==> src/rtl/mem_port_arbiter_if.sv <==
// Bundle of the fetch port, data port and memory command signals shared by the arbiter.
// The slave modport is the arbiter's view. The master modport is the view of the core
// and memory side.
interface mem_port_arbiter_if #(
  parameter int unsigned AW = 32,
  parameter int unsigned DW = 32
);
  logic          i_req;
  logic [AW-1:0] i_addr;
  logic [DW-1:0] i_rdata;
  logic          i_ready;

  logic          d_req;
  logic          d_we;
  logic [AW-1:0] d_addr;
  logic [DW-1:0] d_wdata;
  logic [DW-1:0] d_rdata;
  logic          d_ready;

  logic          m_en;
  logic          m_we;
  logic [AW-1:0] m_addr;
  logic [DW-1:0] m_wdata;
  logic [DW-1:0] m_rdata;

  logic          busy;

  modport slave (
    input  i_req, i_addr, d_req, d_we, d_addr, d_wdata, m_rdata,
    output i_rdata, i_ready, d_rdata, d_ready, m_en, m_we, m_addr, m_wdata, busy
  );

  modport master (
    output i_req, i_addr, d_req, d_we, d_addr, d_wdata, m_rdata,
    input  i_rdata, i_ready, d_rdata, d_ready, m_en, m_we, m_addr, m_wdata, busy
  );
endinterface

==> src/rtl/mem_port_arbiter.sv <==
// Shares one fixed-latency single-ported memory between the fetch port and the data port.
// One access is in flight at a time: IDLE -> ISSUE -> WAIT (LATENCY cycles) -> RESP.
// Ties go to the port that was not granted last.
module mem_port_arbiter #(
  parameter int unsigned AW      = 32,
  parameter int unsigned DW      = 32,
  parameter int unsigned LATENCY = 2
) (
  input logic               clk,
  input logic               reset,
  mem_port_arbiter_if.slave bus
);

  if (LATENCY < 1 || LATENCY > 15) begin : gen_bad_latency
    $error("mem_port_arbiter: LATENCY must be in 1..15");
  end

  localparam logic [3:0] LatCnt = 4'(LATENCY);
  localparam logic       PortI  = 1'b0;
  localparam logic       PortD  = 1'b1;

  typedef enum logic [1:0] {StIdle, StIssue, StWait, StResp} state_e;

  state_e        state_q, state_d;
  logic          grant_q;
  logic          last_q;
  logic [3:0]    cnt_q;
  logic [AW-1:0] m_addr_q;
  logic          m_we_q;
  logic [DW-1:0] m_wdata_q;
  logic [DW-1:0] i_rdata_q;
  logic [DW-1:0] d_rdata_q;
  logic          pick_d;
  logic          any_req;

  // Arbitration: D wins alone, or on a tie when I was granted last.
  always_comb begin
    any_req = bus.i_req | bus.d_req;
    pick_d  = bus.d_req & (~bus.i_req | (last_q == PortI));
  end

  // State register.
  always_ff @(posedge clk or posedge reset) begin
    if (reset) begin
      state_q <= StIdle;
    end else begin
      state_q <= state_d;
    end
  end

  // Next-state logic.
  always_comb begin
    state_d = state_q;
    unique case (state_q)
      StIdle:  if (any_req) state_d = StIssue;
      StIssue: state_d = StWait;
      StWait:  if (cnt_q == 4'd1) state_d = StResp;
      StResp:  state_d = StIdle;
      default: state_d = StIdle;
    endcase
  end

  // Datapath: grant capture, latency counter, read-data capture and last-grant tracking.
  always_ff @(posedge clk or posedge reset) begin
    if (reset) begin
      grant_q   <= PortI;
      last_q    <= PortI;
      cnt_q     <= 4'd0;
      m_addr_q  <= '0;
      m_we_q    <= 1'b0;
      m_wdata_q <= '0;
      i_rdata_q <= '0;
      d_rdata_q <= '0;
    end else begin
      unique case (state_q)
        StIdle: begin
          if (any_req) begin
            grant_q <= pick_d;
            if (pick_d) begin
              m_addr_q  <= bus.d_addr;
              m_we_q    <= bus.d_we;
              m_wdata_q <= bus.d_wdata;
            end else begin
              m_addr_q  <= bus.i_addr;
              m_we_q    <= 1'b0;
              m_wdata_q <= '0;
            end
          end
        end
        StIssue: cnt_q <= LatCnt;
        StWait: begin
          cnt_q <= cnt_q - 4'd1;
          // Memory data is valid only in the last WAIT cycle; stores keep d_rdata.
          if (cnt_q == 4'd1) begin
            if (grant_q == PortI) begin
              i_rdata_q <= bus.m_rdata;
            end else if (!m_we_q) begin
              d_rdata_q <= bus.m_rdata;
            end
          end
        end
        StResp: last_q <= grant_q;
        default: ;
      endcase
    end
  end

  // Outputs: strobes decode from state so reset clears them immediately.
  always_comb begin
    bus.m_en    = (state_q == StIssue);
    bus.busy    = (state_q != StIdle);
    bus.i_ready = (state_q == StResp) && (grant_q == PortI);
    bus.d_ready = (state_q == StResp) && (grant_q == PortD);
    bus.m_we    = m_we_q;
    bus.m_addr  = m_addr_q;
    bus.m_wdata = m_wdata_q;
    bus.i_rdata = i_rdata_q;
    bus.d_rdata = d_rdata_q;
  end

endmodule

==> src/flat_wrapper.sv <==
// flat-port wrapper written by rule: the top's interface ports become plain ports
module mem_port_arbiter_flat 
#(
  parameter int unsigned AW      = 32,
  parameter int unsigned DW      = 32,
  parameter int unsigned LATENCY = 2
)
  (clk, reset, bus_i_req, bus_i_addr, bus_d_req, bus_d_we, bus_d_addr, bus_d_wdata, bus_m_rdata, bus_i_rdata, bus_i_ready, bus_d_rdata, bus_d_ready, bus_m_en, bus_m_we, bus_m_addr, bus_m_wdata, bus_busy);
  mem_port_arbiter_if #(.AW(AW), .DW(DW)) bus_i ();
  input logic clk;
  input logic reset;
  input wire logic [$bits(bus_i.i_req)-1:0] bus_i_req;
  input wire logic [$bits(bus_i.i_addr)-1:0] bus_i_addr;
  input wire logic [$bits(bus_i.d_req)-1:0] bus_d_req;
  input wire logic [$bits(bus_i.d_we)-1:0] bus_d_we;
  input wire logic [$bits(bus_i.d_addr)-1:0] bus_d_addr;
  input wire logic [$bits(bus_i.d_wdata)-1:0] bus_d_wdata;
  input wire logic [$bits(bus_i.m_rdata)-1:0] bus_m_rdata;
  output wire logic [$bits(bus_i.i_rdata)-1:0] bus_i_rdata;
  output wire logic [$bits(bus_i.i_ready)-1:0] bus_i_ready;
  output wire logic [$bits(bus_i.d_rdata)-1:0] bus_d_rdata;
  output wire logic [$bits(bus_i.d_ready)-1:0] bus_d_ready;
  output wire logic [$bits(bus_i.m_en)-1:0] bus_m_en;
  output wire logic [$bits(bus_i.m_we)-1:0] bus_m_we;
  output wire logic [$bits(bus_i.m_addr)-1:0] bus_m_addr;
  output wire logic [$bits(bus_i.m_wdata)-1:0] bus_m_wdata;
  output wire logic [$bits(bus_i.busy)-1:0] bus_busy;
  assign bus_i.i_req = bus_i_req;
  assign bus_i.i_addr = bus_i_addr;
  assign bus_i.d_req = bus_d_req;
  assign bus_i.d_we = bus_d_we;
  assign bus_i.d_addr = bus_d_addr;
  assign bus_i.d_wdata = bus_d_wdata;
  assign bus_i.m_rdata = bus_m_rdata;
  assign bus_i_rdata = bus_i.i_rdata;
  assign bus_i_ready = bus_i.i_ready;
  assign bus_d_rdata = bus_i.d_rdata;
  assign bus_d_ready = bus_i.d_ready;
  assign bus_m_en = bus_i.m_en;
  assign bus_m_we = bus_i.m_we;
  assign bus_m_addr = bus_i.m_addr;
  assign bus_m_wdata = bus_i.m_wdata;
  assign bus_busy = bus_i.busy;
  mem_port_arbiter #(.AW(AW), .DW(DW), .LATENCY(LATENCY)) u_core (.clk(clk), .reset(reset), .bus(bus_i));
endmodule
==> config.mk <==
export PLATFORM = asap7
export DESIGN_NAME = mem_port_arbiter_flat
export DESIGN_NICKNAME = d
export VERILOG_FILES = /design/src/rtl/mem_port_arbiter_if.sv /design/src/rtl/mem_port_arbiter.sv /design/src/flat_wrapper.sv
export SDC_FILE = /design/constraint.sdc
export NUM_CORES = 1
export LEC_CHECK = 0
export ABC_AREA = 0
export BUFFER_PORTS_ARGS = -buffer_cell BUFx2_ASAP7_75t_R
export CAP_MARGIN = 20
export CORE_MARGIN = 1.5
export CORE_UTILIZATION = 55
export CORNER = BC
export DETAILED_ROUTE_END_ITERATION = 8
export GPL_TIMING_DRIVEN = 0
export PLACE_DENSITY = 0.95
export SYNTH_ARGS = -nofsm -noshare
export SYNTH_HDL_FRONTEND = slang
export SYNTH_SLANG_ARGS = --single-unit
==> constraint.sdc <==
# times in ps, capacitances in fF
create_clock -name clk -period 415 [get_ports clk]
set_input_delay 41.5 -clock clk [delete_from_list [all_inputs] [get_ports clk]]
set_output_delay 41.5 -clock clk [all_outputs]
set_load 10 [all_outputs]
==> asap7_excerpts/config.mk <==
# Some lines of asap7/config.mk
# The design's config.mk overrides what is set with ?=.
export DONT_USE_CELLS          = *x1p*_ASAP7* *xp*_ASAP7*
export DONT_USE_CELLS          += SDF* ICG*
export IO_PLACER_H             ?= M4
export IO_PLACER_V             ?= M5
export MIN_ROUTING_LAYER       ?= M2
export MIN_CLK_ROUTING_LAYER   ?= M4
export MAX_ROUTING_LAYER       ?= M7
==> asap7_excerpts/tech.lef <==
# Some lines of asap7/lef/asap7_tech_1x_201209.lef
LAYER M2
  TYPE ROUTING ;
  DIRECTION HORIZONTAL ;
  WIDTH 0.018 ;
  PITCH 0.045 0.036 ;
END M2
LAYER M3
  TYPE ROUTING ;
  DIRECTION VERTICAL ;
  PITCH 0.036 ;
  WIDTH 0.018 ;
END M3
LAYER M4
  TYPE ROUTING ;
  DIRECTION HORIZONTAL ;
  PITCH 0.048 ;
  WIDTH 0.024 ;
END M4
LAYER M5
  TYPE ROUTING ;
  DIRECTION VERTICAL ;
  PITCH 0.048 ;
  WIDTH 0.024 ;
END M5
LAYER M6
  TYPE ROUTING ;
  DIRECTION HORIZONTAL ;
  PITCH 0.064 ;
  WIDTH 0.032 ;
END M6
LAYER M7
  TYPE ROUTING ;
  DIRECTION VERTICAL ;
  PITCH 0.064 ;
  WIDTH 0.032 ;
  TYPE ROUTING ;
  DIRECTION VERTICAL ;
END M7
# Some lines of asap7/lef/asap7sc7p5t_28_R_1x_220121a.lef
SITE asap7sc7p5t
  CLASS CORE ;
  SIZE 0.054 BY 0.270 ;
END asap7sc7p5t
==> asap7_excerpts/setRC.tcl <==
# Some lines of asap7/setRC.tcl
# kohm/um and fF/um, for estimates until the routed wires are extracted.
set_layer_rc -layer M2 -resistance 4.62311E-02 -capacitance 1.84542E-01
set_layer_rc -layer M3 -resistance 3.63251E-02 -capacitance 1.53955E-01
set_layer_rc -layer M4 -resistance 2.03083E-02 -capacitance 1.89434E-01
set_layer_rc -layer M5 -resistance 1.93005E-02 -capacitance 1.71593E-01
set_layer_rc -layer M6 -resistance 1.18619E-02 -capacitance 1.76146E-01
set_layer_rc -layer M7 -resistance 1.25311E-02 -capacitance 1.47030E-01
set_wire_rc -signal -resistance 3.23151E-02 -capacitance 1.73323E-01
set_wire_rc -clock -resistance 5.13971E-02 -capacitance 1.44549E-01
==> asap7_excerpts/cells.lib <==
/* An excerpt, not the whole library; the values are those that the flow read. Cells: for some kinds
   of gate, the type with the most instances after synthesis of run 1. It also covers part of the
   worst setup path after layout of run 1. Delay tables are given for some arcs of that path, cut to
   the rows and columns near its slews and loads. All files have the units and conditions of the
   first. Other cells, attributes and tables are omitted. */
/* asap7/lib/NLDM/asap7sc7p5t_INVBUF_RVT_FF_nldm_220122.lib.gz */
library (asap7sc7p5t_INVBUF_RVT_FF_nldm_211120) {
  delay_model : table_lookup;
  capacitive_load_unit (1,ff);
  leakage_power_unit : "1pW";
  time_unit : "1ps";
  voltage_unit : "1V";
  nom_temperature : 0;
  nom_voltage : 0.77;
  operating_conditions (PVT_0P77V_0C) {
    process : 1;
    temperature : 0;
    voltage : 0.77;
  }
  lu_table_template (delay_template_7x7_x1) {
    variable_1 : input_net_transition;
    variable_2 : total_output_net_capacitance;
  }
  cell (BUFx2_ASAP7_75t_R) {
    area : 0.0729;
    pin (Y) {
      direction : output;
      function : "A";
      max_capacitance : 92.16;
      timing () {
        related_pin : "A";
        timing_sense : positive_unate;
        timing_type : combinational;
        cell_rise (delay_template_7x7_x1) {
          index_1 ("10, 20, 40");
          index_2 ("2.88, 5.76, 11.52, 23.04");
          values ( \
            "16.6819, 20.7855, 28.5441, 43.7948", \
            "19.4002, 23.4934, 31.2509, 46.5124", \
            "23.184, 27.2907, 35.1222, 50.3904" \
          );
        }
        cell_fall (delay_template_7x7_x1) {
          index_1 ("10, 20");
          index_2 ("2.88, 5.76, 11.52, 23.04");
          values ( \
            "17.2451, 21.0313, 27.9712, 41.4448", \
            "20.3794, 24.1683, 31.066, 44.5322" \
          );
        }
      }
    }
    pin (A) {
      direction : input;
      capacitance : 0.577042;
    }
  }
  cell (INVx1_ASAP7_75t_R) {
    area : 0.04374;
    leakage_power () {
      value : 32.6162;
    }
    pin (Y) {
      direction : output;
      function : "!A";
      max_capacitance : 46.08;
    }
    pin (A) {
      direction : input;
      capacitance : 0.683716;
    }
  }
}
/* asap7/lib/NLDM/asap7sc7p5t_OA_RVT_FF_nldm_211120.lib.gz */
library (asap7sc7p5t_OA_RVT_FF_nldm_211120) {
  cell (OA21x2_ASAP7_75t_R) {
    area : 0.10206;
    leakage_power () {
      value : 118.393;
    }
    pin (Y) {
      direction : output;
      function : "(A1 * B) + (A2 * B)";
      max_capacitance : 92.16;
    }
    pin (A1) {
      direction : input;
      capacitance : 0.618357;
    }
    pin (A2) {
      direction : input;
      capacitance : 0.64849;
    }
    pin (B) {
      direction : input;
      capacitance : 0.636321;
    }
  }
}
/* asap7/lib/NLDM/asap7sc7p5t_SIMPLE_RVT_FF_nldm_211120.lib.gz */
library (asap7sc7p5t_SIMPLE_RVT_FF_nldm_250407) {
  lu_table_template (delay_template_7x7) {
    variable_1 : input_net_transition;
    variable_2 : total_output_net_capacitance;
  }
  cell (NOR2x1_ASAP7_75t_R) {
    area : 0.08748;
    pin (Y) {
      direction : output;
      function : "(!A * !B)";
      max_capacitance : 46.08;
      timing () {
        related_pin : "A";
        timing_sense : negative_unate;
        timing_type : combinational;
        cell_fall (delay_template_7x7) {
          index_1 ("20, 40");
          index_2 ("0.72, 1.44");
          values ( \
            "10.7685, 13.0528", \
            "13.8616, 16.8677" \
          );
        }
      }
    }
    pin (A) {
      direction : input;
      capacitance : 1.08944;
    }
    pin (B) {
      direction : input;
      capacitance : 1.10419;
    }
  }
}
/* asap7/lib/NLDM/asap7sc7p5t_SEQ_RVT_FF_nldm_220123.lib */
library (asap7sc7p5t_SEQ_RVT_FF_nldm_220123) {
  lu_table_template (delay_template_7x7) {
    variable_1 : input_net_transition;
    variable_2 : total_output_net_capacitance;
  }
  cell (DFFASRHQNx1_ASAP7_75t_R) {
    area : 0.37908;
    leakage_power () {
      value : 190.671;
    }
    pin (QN) {
      direction : output;
      function : "IQN";
      max_capacitance : 46.08;
      timing () {
        related_pin : "CLK";
        timing_sense : non_unate;
        timing_type : rising_edge;
        cell_rise (delay_template_7x7) {
          index_1 ("10, 20, 40");
          index_2 ("0.72, 1.44");
          values ( \
            "38.459, 42.001", \
            "41.1668, 44.7092", \
            "45.1073, 48.6359" \
          );
        }
      }
    }
    pin (CLK) {
      direction : input;
      capacitance : 0.503152;
    }
    pin (D) {
      direction : input;
      capacitance : 0.623429;
    }
    pin (RESETN) {
      direction : input;
      capacitance : 0.802909;
    }
    pin (SETN) {
      direction : input;
      capacitance : 1.16446;
    }
    ff (IQN,IQNN) {
      clear : "!SETN";
      clocked_on : "CLK";
      next_state : "!D";
      preset : "!RESETN";
    }
  }
}
Word-level counts from Yosys, hierarchy flattened
Cells that the tools add are included.

storage, ports and cells
  flip-flop bits (word level) = 137
  output and inout port bits = 133

cells by class
  bitwise operators = 7
  eq/ne operators = 6
  $add $sub $neg = 1
  mux-type cells = 7
  reduce and logical (&&, ||, !) cells = 9

operator list
  kind                   number
  $mux W32               2
  $pmux W2 S4            1
  $pmux W4 S2            1
  $eq A2 B2 Y1 const B   2
  $eq A4 B1 Y1 const B   1
  $mux W2                2
  $ne A2 B1 Y1 const B   2
  $not A1 Y1             4
  $reduce_and A2 Y1      2
  $reduce_and A4 Y1      1
  $reduce_bool A2 Y1     2
  $sub A4 B1 Y4 const B  1
  $reduce_and A3 Y1      1
  $eq A2 B1 Y1 const B   1
  $logic_and A1 B1 Y1    2
  $logic_not A2 Y1       1
  $or A1 B1 Y1           2
  $and A1 B1 Y1          1
  $mux W1                1

Depth between registers and ports, before layout
Gate-level depths: netlist of run 1.

  depth in word-level cells = 4
  gate-level depth with buffers = 7

Worst setup path after synthesis of run 1
No wires, ideal clock.

  path type = register to register
  start point = reg u_core.cnt_q[1]
  end point = reg u_core.d_rdata_q[0], in the netlist u_core.bus.d_rdata[0]
  setup slack = 241.5 ps
  buffers on the path = 2
  period minus slack after synthesis = 173.5 ps
  data arrival time = 158.7 ps
  data required time = 400.2 ps
  stages on the path, launching flop included = 7
  setup time = 14.8 ps
  cells stage by stage = DFFASRHQNx1 INVx1 OR5x1 BUFx6f NOR2x2 BUFx6f OA21x2

between the ends
  longest elaborated chain between the ends = 2

RTL lines
  what                                line                    text
  start, declared                     mem_port_arbiter.sv:27  logic [3:0] cnt_q;
  start signal, assigned              mem_port_arbiter.sv:90  StIssue: cnt_q <= LatCnt;
  start signal, assigned              mem_port_arbiter.sv:92  cnt_q <= cnt_q - 4'd1;
  $eq A4 B1 Y1                        mem_port_arbiter.sv:94  if (cnt_q == 4'd1) begin
  $reduce_and A4 Y1 (no source line)  -
  end signal, assigned                mem_port_arbiter.sv:98  d_rdata_q <= bus.m_rdata;
  end, declared                       mem_port_arbiter.sv:32  logic [DW-1:0] d_rdata_q;

Every way passes these cells.
A chain may end at the register's enable or synchronous reset.

Final worst setup path of run 1
  start point = reg u_core.grant_q
  end point = out bus_d_ready

between the ends
  longest elaborated chain between the ends = 1

RTL lines
  what                    line                     text
  start, declared         mem_port_arbiter.sv:25   logic grant_q;
  start signal, assigned  mem_port_arbiter.sv:66   grant_q <= PortI;
  start signal, assigned  mem_port_arbiter.sv:78   grant_q <= pick_d;
  $logic_and A1 B1 Y1     mem_port_arbiter.sv:113  bus.d_ready = (state_q == StResp) && (grant_q == PortD);
  end, declared           flat_wrapper.sv:22       output wire logic [$bits(bus_i.d_ready)-1:0] bus_d_ready;

Every way passes these cells.

Use of the excerpt's cells after synthesis of run 1
instances and area
  cell              number  total area (um^2)
  DFFASRHQNx1       137     51.934
  INVx1             136     5.949
  OA21x2            65      6.634
  BUFx2             22      1.604
  NOR2x1            2       0.175
  other types (22)  253     27.148
  all cells         615     93.443

Slew, load and delay along the final worst setup path of run 1
With extracted wires. A load is pins plus wire; the timer also models wire resistance, so a delay can differ from the table's value at that load.

launch
  path type = register to output
  clock arrival at the launching flip-flop = 62.2 ps

arc by arc
  cell         arc        transitions   input wire delay (ps)  input transition (ps)  output load (fF)  cell delay (ps)  output arrival (ps)
  DFFASRHQNx1  CLK -> QN  rise -> rise  0.0                    11.9                   0.73              39.0             101.2
  BUFx2        A -> Y     rise -> rise  0.1                    13.2                   7.48              23.3             124.6
  BUFx2        A -> Y     rise -> rise  0.7                    26.6                   8.95              28.2             153.5
  NOR2x1       A -> Y     rise -> fall  1.5                    31.8                   0.61              12.2             167.2
  BUFx2        A -> Y     fall -> fall  0.0                    12.6                   10.37             26.3             193.5

end of the path
  data arrival time = 195.3 ps
  data required time = 373.5 ps
  setup slack = 178.2 ps

==> results of run 1 <==
==> registers in the layout, summed over array words and instances, names as in the netlist <==
signal	cells
u_core.bus.d_rdata	32
u_core.bus.i_rdata	32
u_core.bus.m_addr	32
u_core.bus.m_wdata	32
u_core.cnt_q	4
u_core.state_q	2
u_core.bus.m_we	1
u_core.grant_q	1
u_core.last_q	1
==> per-stage QoR <==
step	setup WS, ps	hold WS [ps]
after floorplan	117.9	37.18
after global placement	42.62	38.07
after detailed placement	231.2	38.33
after CTS	178.5	3.360
after global routing	169.9	0.9127
final	178.2	3.162
==> routing by layer <==
metal	vias to the layer above	GRT usage [%]
M1	2993	-
M2	4599	28.85
M3	1156	29.23
M4	172	7.637
M5	2	5.033
M6	0	0
M7	-	0
==> cells by family after synthesis <==
| kind of cell | count (synthesis) | synth area share [%] |
|---|---|---|
| buffers and inverters | 184 | 11.11 |
| flip-flops | 137 | 55.58 |
| other | 1 | 0.04681 |
| AND/OR/NAND/NOR | 86 | 8.550 |
| XOR/XNOR | 1 | 0.1716 |
| AO/OA/AOI/OAI | 206 | 24.54 |
==> power by group through the flow <==
stage	Clock (mW)	Sequential, mW	Combinational (mW)
2_1_floorplan	0	0.978	1.68
3_3_place_gp	0	0.989	2.08
3_5_place_dp	0	0.988	2.11
4_1_cts	0.523	0.977	2.21
5_1_grt	0.543	0.998	2.30
6_report	0.526	0.990	2.25
==> layout by cell type (no fill, tap or decap), drive strengths merged, types with 2 or more instances in the layout <==
| cell | n |
|---|---|
| NAND2 | 37 |
| INV | 148 |
| DFFASRHQN | 137 |
| AND3 | 4 |
| AOI21 | 34 |
| OR2 | 2 |
| AND2 | 4 |
| NOR2 | 3 |
| AO21 | 37 |
| TIEHI | 137 |
| AO32 | 35 |
| OR3 | 34 |
| OA21 | 65 |
| AOI22 | 32 |
| OAI21 | 2 |
| BUF | 465 |
==> worst max-delay path by stage <==
stage	startpoint	endpoint	slack, ps
global placement	reset	u_core.bus.m_wdata[17]	43
finish	u_core.grant_q	bus_d_ready	178
global route	u_core.grant_q	bus_d_ready	170
floorplan	reset	u_core.bus.d_rdata[0]	118
detailed placement	u_core.cnt_q[1]	u_core.bus.d_rdata[28]	231
CTS	u_core.grant_q	bus_d_ready	179
==> final cells by class <==
class                   instances  area, sq um  area share (%)
flip-flops and latches        137        51.93           37.87
multi-input cells             293        31.08           22.67
repair buffers                398        29.51           21.52
inverters                     138        6.124           4.466
tie cells                     137        5.992           4.370
plain buffers                  46        4.287           3.126
clock buffers                  21        4.243           3.094
well taps                      94        2.741           1.999
clock inverters                11        1.210          0.8825
==> critical path: stages, from the launching register on <==
cell         delay (ps)
DFFASRHQNx1          39
BUFx2                23
BUFx2                28
NOR2x1               12
BUFx2                26
==> what timing repair did <==
item | CTS | global route
hold endpoints to repair | 129 | 1
gates resized for setup | 0 | 0
hold buffers | 130 | 1
==> metrics.md, run 1 <==
| Metric | Value |
|---|---|
| Critical R2R Launch | `u_core.state_q[0]` |
| Synth warnings | `1` |
| Register area share after synthesis | `55.58%` |
| Final std cell area, no fill | `137.1 sq um` |
| Switching Share | `49.78%` |
| Synth top area share | `55.58%` |
| Worst-path clk slew | `around 13 ps` |
| WL M3 | `between 1500 and 2000 microns` |
| Detailed Place HPWL | `2005 microns` |
| Rel. slew slack | `67.09%` |
| RSZ-0062 raised after global routing | `false` |
| Clk Latency, worst-skew pair | `around 64 ps` |
| Die footprint | `257.1 sq um` |
| Total wire length | `around 3100 microns` |
| Fillers | `586` |
| Slew @ Worst Pin | `105.3 ps` |
| Fin crit share | `57.06%` |
| I/O Pins | `266` |
| Fin cells | `1,275` |
| Area Growth Syn to Fin | `46.75%` |
| Avg Vias per Cell | `around 7` |
| Core footprint | `165.1 sq um` |
| CTS tree | `built` |
| R2r worst-path depth | `8` |
| Cell taking the most area after synthesis | `DFFASRHQNx1` |
| Part of the power in registers | `around a quarter` |
| Number of global-route vias before repair | `around 8,200` |
| Share of layout cells above drive strength 1 | `47.08%` |
| FFs w/ async S/R, synth | `100.0%` |
| Data arrival time of the worst path | `about 200 ps` |
| Max Root-Sink Buffers | `2` |
| Final setup violation count | `0` |
| Internal Dissipation | `1.891 mW` |
| Hold depth | `3` |
| CTS HTree Levels | `4` |
| Most frequent cell after synthesis | `DFFASRHQNx1` |
| CP Launch Type | `flip-flop` |
| Outcome | `completed` |
| Maximum Capacitance Violations | `0` |
| # Post-CTS Setup Buffers | `0` |
| Main flop type after synthesis | `DFFASRHQNx1` |
| Clk network pwr share | `14.0%` |
| Fin util | `between 80% and 90%` |
| Final GP Congestion | `0.6062` |
| Routed wire per std cell | `2.429 microns` |
| Crit path capture type | `output port` |
| Post-synth cell types | `27` |
| Final period demand of the worst path | `~240 ps` |
| Starting Density | `56.58%` |
| M2 WL | `roughly 850 microns` |
| Syn avg cell area | `~0.15 sq um` |
| Drt first pass iters | `4` |
| Num CTS Buffers | `17` |
| Pwr/cell area | `27,460 nW/um^2` |
| Pin count of the biggest net entering global routing | `57` |
| Fmax | `4223 MHz` |
| Clk sinks | `137` |
| Synth Register Bits | `137` |
| Combinational share of power | `59.7%` |
| Slew Viols, Final | `0` |
| Synthesized area | `93.44 sq um` |
| Antenna fix cells | `0` |
| Placed Area | `between 100 and 150 sq um` |
| Die extent in x | `16.03 microns` |
| Critical path fanouts, max | `10` |
| Post-Syn Instances | `615` |
| R2r setup slk | `205 ps` |
| Tot Pwr | `3.765 mW` |
| Commonest cells post-synth | `DFFASRHQNx1, INVx1, OA21x2` |
| Initial DRC count | `between 200 and 250` |
| Port Buffers | `about 270` |
| Max Clock Skew | `5.627 ps` |
| Critical Path RT | `approximately 370 ps` |
| GR Overflow Total | `0` |
| Die height | `around 16 microns` |
| Area contributors post-synth | `DFFASRHQNx1, OA21x2, INVx1, AOI22x1, AO32x1` |
| Reg-to-reg endpoint | `u_core.bus.m_addr[3]` |
| Detail Route Antenna Nets | `0` |
| Vias | `8,922` |
| Peak supply drop | `just over 6 mV` |
| DRC | `0` |
| P_leak | `between 60 and 70 nW` |
| Net switching power | `1.874 mW` |
| Hold crit path type | `in2reg` |
| Setup TNS | `0 ps` |
| Launch point of the worst hold path | `bus_m_rdata[23]` |
| Hold Path Sink | `u_core.bus.i_rdata[23]` |
| Final nets | `roughly 1,300` |
| Clock root buffer | `BUFx4` |
| Hold Violations, Final | `0` |
| Row Count | `between 40 and 50` |
| Placed cells | `roughly 1,100` |
| Global Route Usage Sum | `between 10% and 20%` |
| First-pass GRT wire length | `4664 microns` |
| M4 wire len | `approximately 580 microns` |
| Crit path kind | `reg2out` |
(Power assumes the default switching activity.)
==> run 2, diff against run 1 <==
--- a/config.mk
+++ b/config.mk
@@ -9,11 +9,11 @@
 export BUFFER_PORTS_ARGS = -buffer_cell BUFx2_ASAP7_75t_R
 export CAP_MARGIN = 20
 export CORE_MARGIN = 1.5
-export CORE_UTILIZATION = 55
+export CORE_UTILIZATION = 46
 export CORNER = BC
 export DETAILED_ROUTE_END_ITERATION = 8
 export GPL_TIMING_DRIVEN = 0
-export PLACE_DENSITY = 0.95
+export PLACE_DENSITY = 0.89
 export SYNTH_ARGS = -nofsm -noshare
 export SYNTH_HDL_FRONTEND = slang
 export SYNTH_SLANG_ARGS = --single-unit
==> constraint.sdc (replaced) <==
# times in ps, capacitances in fF
create_clock -name clk -period 210 [get_ports clk]
set_input_delay 21 -clock clk [delete_from_list [all_inputs] [get_ports clk]]
set_output_delay 21 -clock clk [all_outputs]
set_load 10 [all_outputs]
==> metrics.md, run 2 (same netlist as run 1, synthesis figures left out) <==
| Metric | Value |
|---|---|
| Share of layout cells above drive strength 1 | `56.62%` |
| GR Overflow Total | `0` |
| Starting Density | `between 40 and 50%` |
| Hold crit path type | `in2reg` |
| Clk sinks | `137` |
| Slew @ Worst Pin | `about 83 ps` |
| Crit path kind | `reg2reg` |
| Area Growth Syn to Fin | `67.67%` |
| RSZ-0062 raised after global routing | `true` |
| Critical path fanouts, max | `10` |
| Pin count of the biggest net entering global routing | `59` |
| Detail Route Antenna Nets | `0` |
| Data arrival time of the worst path | `264 ps` |
| Final GP Congestion | `0.6199` |
| Commonest non-fill, non-tap cell in the layout | `BUFx2` |
| Number of global-route vias before repair | `8,677` |
| Global Route Usage Sum | `12.89%` |
| Die footprint | `297.6 sq um` |
| Vias | `~11,000` |
| Peak supply drop | `between 15 and 20 mV` |
| Final setup violation count | `3` |
| CTS tree | `built` |
| Final std cell area, no fill | `between 150 and 200 sq um` |
| Antenna fix cells | `0` |
| Total wire length | `roughly 4000 microns` |
| Pwr/cell area | `between 50,000 and 60,000 nW/um^2` |
| Fmax | `roughly 4700 MHz` |
| CP Launch Type | `flip-flop` |
| Fin cells | `1,540` |
| Row Count | `52` |
| Final WS setup | `-4.459 ps` |
| Num CTS Buffers | `17` |
| Hold Violations, Final | `1` |
| DRC | `0` |
| Setup TNS | `-5.170 ps` |
| Routed wire per std cell | `roughly 2.6 microns` |
| P_leak | `roughly 76 nW` |
| Critical Path RT | `259 ps` |
| Die extent in x | `17.25 microns` |
| First-pass GRT wire length | `4871 microns` |
| Initial DRC count | `290` |
| Placed cells | `1,122` |
| Clock root buffer | `BUFx4` |
| CTS HTree Levels | `4` |
| Outcome | `finished, violations left` |
| Commonest non-fill, non-tap cells in the layout | `BUFx2, DFFASRHQNx1, TIEHIx1` |
| Avg Vias per Cell | `around 6.9` |
| Core footprint | `~200 sq um` |
| Clk Latency, worst-skew pair | `64 ps` |
| Rel. slew slack | `between 70 and 80%` |
| Final nets | `approximately 1,600` |
| I/O Pins | `266` |
| Final period demand of the worst path | `214.5 ps` |
| Detailed Place HPWL | `1981 microns` |
| Crit path capture type | `flip-flop` |
| Die height | `17.25 microns` |
| Port Buffers | `265` |
| Placed Area | `122.4 sq um` |
| Hold depth | `5` |
| Maximum Capacitance Violations | `0` |
| Drt first pass iters | `4` |
| Hold_ws | `-0.3436 ps` |
| Area of the multi-input gates | `31.23 sq um` |
| Slew Viols, Final | `0` |
| R2r worst-path depth | `9` |
| Max Clock Skew | `4.666 ps` |
| FF+latch area | `between 50 and 60 sq um` |
| Fillers | `684` |
| Worst-path clk slew | `between 10 and 15 ps` |
| Max Root-Sink Buffers | `2` |
| Failing checks | `hold timing, setup timing` |
| Fin crit share | `102.1%` |
run 2: cell count changes in the layout (fill, tap and decap cells not counted), sizes merged:
cell and delta:
BUF +252, INV +1, CKINVDC +2
run 2: worst paths after layout:
| path | start | endpoint | slack, ps |
|---|---|---|---|
| worst max-delay path | u_core.state_q[1] | u_core.bus.m_addr[6] | -4 |
| worst min-delay path | bus_d_addr[8] | u_core.bus.m_addr[8] | -0.3 |
| worst max register to register | u_core.state_q[1] | u_core.bus.m_addr[6] | -4 |
| worst min register to register | u_core.bus.m_addr[4] | u_core.bus.m_addr[4] | 40 |
| max in group asynchronous | reset | u_core.bus.d_rdata[0] | 134 |
| min in group asynchronous | reset | u_core.bus.m_addr[9] | 14 |
run 2: power breakdown:
part | internal, mW | switching [mW] | leakage (nW) | total [mW]
registers | 1.70 | 0.273 | 15.8 | 1.97
logic | 1.73 | 3.20 | 56.2 | 4.92
clock network | 0.530 | 0.471 | 4.47 | 1.00
run 2: worst max-delay path, cell delays in order, from the launching register on:
cell,delay (ps)
DFFASRHQNx1,39
BUFx3,21
AND2x4,22
OAI21x1,7
BUFx3,23
BUFx6f,22
AOI21x1,9
BUFx2,17
AOI22x1,13
BUFx2,17
run 2: per-layer routing:
layer / track usage, % / vias to the layer above / wire length [microns]
M7: 0 / - / 0
M6: 0 / 0 / 4
M5: 3.789 / 11 / 250
M4: 7.709 / 263 / 818
M3: 25.92 / 1568 / 1842
M2: 25.91 / 5355 / 1033
M1: - / 3503 / -
run 2: cell type report:
type	instances	area share, %
plain buffers	46	2.913
clock buffers	18	2.299
clock inverters	14	1.247
inverters	138	3.918
multi-input cells	293	19.93
flip-flops and latches	137	33.15
well taps	104	1.936
tie cells	137	3.825
repair buffers	653	30.78
run 2: what timing repair did:
action / 4_1_cts / 5_1_grt
resized for setup: 3 / 18
endpoints found under the hold margin: 158 / 55
setup endpoints to repair: 2 / 8
setup buffers: 0 / 0
hold buffers: 232 / 154
pin swaps: 0 / 0
run 2: metrics by stage:
step           setup WS, ps  util (%)  total power [mW]
2_1_floorplan         36.50         -             5.247
3_5_place_dp          25.34     61.39             6.111
4_1_cts              0.8401     72.68             7.472
5_1_grt              -4.371     78.58             8.032
3_3_place_gp          13.11     61.06             6.072
6_report             -4.459     78.58             7.899
==> run 3, diff against run 2 <==
==> constraint.sdc (replaced) <==
# times in ps, capacitances in fF
create_clock -name clk -period 170 [get_ports clk]
set_input_delay 17 -clock clk [delete_from_list [all_inputs] [get_ports clk]]
set_output_delay 17 -clock clk [all_outputs]
set_load 10 [all_outputs]
==> metrics.md, run 3 (same netlist as run 1, synthesis figures left out) <==
| Metric | Value |
|---|---|
| Outcome | `finished, violations left` |
| Failing checks | `setup timing` |
| Drt first pass iters | `4` |
| Total wire length | `4220 microns` |
| Final WS setup | `-26.05 ps` |
| P_leak | `84.55 nW` |
| WL M3 | `2045 microns` |
| Area Growth Syn to Fin | `75.22%` |
| Vias | `~11,000` |
| Family with the most delay on the worst path | `buffers and inverters` |
| Fin cells | `between 1,500 and 2,000` |
| Routed wire per std cell | `2.662 microns` |
| CTS HTree Levels | `4` |
| Global Route Usage Sum | `13.24%` |
| Detail Route Antenna Nets | `0` |
| Num CTS Buffers | `17` |
| Worst-path clk slew | `14 ps` |
| Avg Vias per Cell | `7.015` |
| Maximum Capacitance Violations | `0` |
| Switching Share | `50.19%` |
| Share of layout cells above drive strength 1 | `58.14%` |
| Combinational share of power | `62.2%` |
| Part of the power in registers | `25.1%` |
| Slew @ Worst Pin | `105.5 ps` |
| Core footprint | `199.4 sq um` |
| Setup TNS | `-1791 ps` |
| Initial DRC count | `approximately 250` |
| Clk Latency, worst-skew pair | `64 ps` |
| Max Root-Sink Buffers | `2` |
| M4 wire len | `856 microns` |
| Internal Dissipation | `4.856 mW` |
| Fin crit share | `115.3%` |
| Clock root buffer | `BUFx4` |
| RSZ-0062 raised after global routing | `true` |
| Starting Density | `about 47%` |
| Final setup violation count | `141` |
| Antenna fix cells | `0` |
| Number of global-route vias before repair | `between 9,000 and 10,000` |
| Detailed Place HPWL | `around 2000 microns` |
| Fin util | `82.11%` |
| Final period demand of the worst path | `~200 ps` |
| Clk network pwr share | `between 10% and 20%` |
| Hold Violations, Final | `0` |
| Worst path max stage delay | `44 ps` |
| Launch point of the worst hold path | `bus_d_wdata[21]` |
| Final GP Congestion | `around 0.60` |
| Net switching power | `4.893 mW` |
| Data arrival time of the worst path | `243 ps` |
| Commonest non-fill, non-tap cells in the layout | `BUFx2, DFFASRHQNx1, TIEHIx1` |
| Peak supply drop | `20.56 mV` |
| Crit. Startpoint | `u_core.state_q[1]` |
| Critical R2R Launch | `u_core.state_q[1]` |
| Die extent in x | `17.25 microns` |
| I/O Pins | `between 200 and 300` |
| Crit path cell chain | `BUFx6f > BUFx6f > OR5x1 > BUFx6f > NOR2x2 > BUFx6f > OA21x2` |
| M2 WL | `between 1000 and 1500 microns` |
| Critical path's slowest cell | `DFFASRHQNx1` |
| Critical Path RT | `217 ps` |
| Crit path capture type | `flip-flop` |
| Row Count | `52` |
| CP most frequent cell | `BUFx6f` |
| Placed cells | `1,122` |
| CP bufs+invs | `4` |
| Port Buffers | `roughly 270` |
| Fillers | `606` |
| Critical path fanouts, max | `10` |
| Commonest non-fill, non-tap cell in the layout | `BUFx2` |
| Slew Viols, Final | `0` |
| Clk sinks | `around 140` |
| CTS tree | `built` |
| CP Launch Type | `flip-flop` |
| Rel. slew slack | `between 60% and 70%` |
| Pin count of the biggest net entering global routing | `63` |
| Die height | `approximately 17 microns` |
| Final nets | `1,601` |
| Crit path kind | `reg2reg` |
| First-pass GRT wire length | `5031 microns` |
| Max Clock Skew | `5.791 ps` |
| Fmax | `between 5000 and 6000 MHz` |
| GR Overflow Total | `0` |
| DRC | `0` |
| Pwr/cell area | `just under 60,000 nW/um^2` |
| Die footprint | `297.6 sq um` |
| Hold crit path type | `in2reg` |
[run 3: power groups by stage]
stage	logic [mW]	clock network [mW]	registers (mW)
after CTS	5.45	1.21	2.38
final	6.07	1.24	2.45
after global routing	6.16	1.26	2.45
after detailed placement	5.14	0	2.41
after floorplan	4.10	0	2.38
after global placement	5.10	0	2.41
[run 3: path summary, 6_finish.rpt]
check,to,slack (ps),cells after the start
max,u_core.bus.d_rdata[10],-26,7
max reg2reg,u_core.bus.d_rdata[10],-26,7
max in group asynchronous,u_core.bus.m_addr[16],114,6
min,u_core.bus.m_wdata[21],4,5
min reg2reg,u_core.bus.m_addr[30],41,1
min in group asynchronous,u_core.bus.m_addr[7],10,6
[run 3: per-stage QoR]
stage	hold slack [ps]	power, mW	setup slack, ps	instance area (sq um)
floorplan	21.54	6.482	-3.500	99.41
global placement	33.11	7.503	-22.32	121.8
detailed placement	31.66	7.548	-15.02	122.4
CTS	-30.93	9.040	-19.40	148.7
global route	1.768	9.878	-28.99	163.7
finish	3.628	9.749	-26.05	163.7
[run 3: layout make-up]
| type | count | area, sq um | area share, % |
|---|---|---|---|
| inverters | 138 | 6.182 | 3.776 |
| repair buffers | 699 | 53.65 | 32.77 |
| clock inverters | 14 | 1.968 | 1.202 |
| plain buffers | 44 | 5.847 | 3.571 |
| multi-input cells | 294 | 31.58 | 19.29 |
| clock buffers | 18 | 3.543 | 2.164 |
| flip-flops and latches | 137 | 51.93 | 31.72 |
| tie cells | 137 | 5.992 | 3.660 |
| well taps | 104 | 3.033 | 1.852 |
[run 3: tightest hold or removal path, cell delays in order]
cell and delay (ps):
BUFx2 11, BUFx2 13, BUFx2 12, BUFx2 12, AO32x1 15
[run 3: what timing repair did]
action,in CTS,in global routing
hold buffers,236,156
endpoints found under the setup margin,111,136
endpoints found under the hold margin,154,65
setup buffers,13,12
gates resized for setup,63,62
gates cloned,8,8
pin swaps,3,7
[run 3: metal layers]
| metal | vias up | share of wire (%) | GRT usage (%) |
|---|---|---|---|
| M1 | 3597 | - | - |
| M2 | 5575 | 26 | 25.76 |
| M3 | 1702 | 48 | 27.59 |
| M4 | 241 | 20 | 7.827 |
| M5 | 4 | 5.0 | 3.615 |
| M6 | 0 | 0.071 | 0 |
| M7 | - | 0 | 0 |
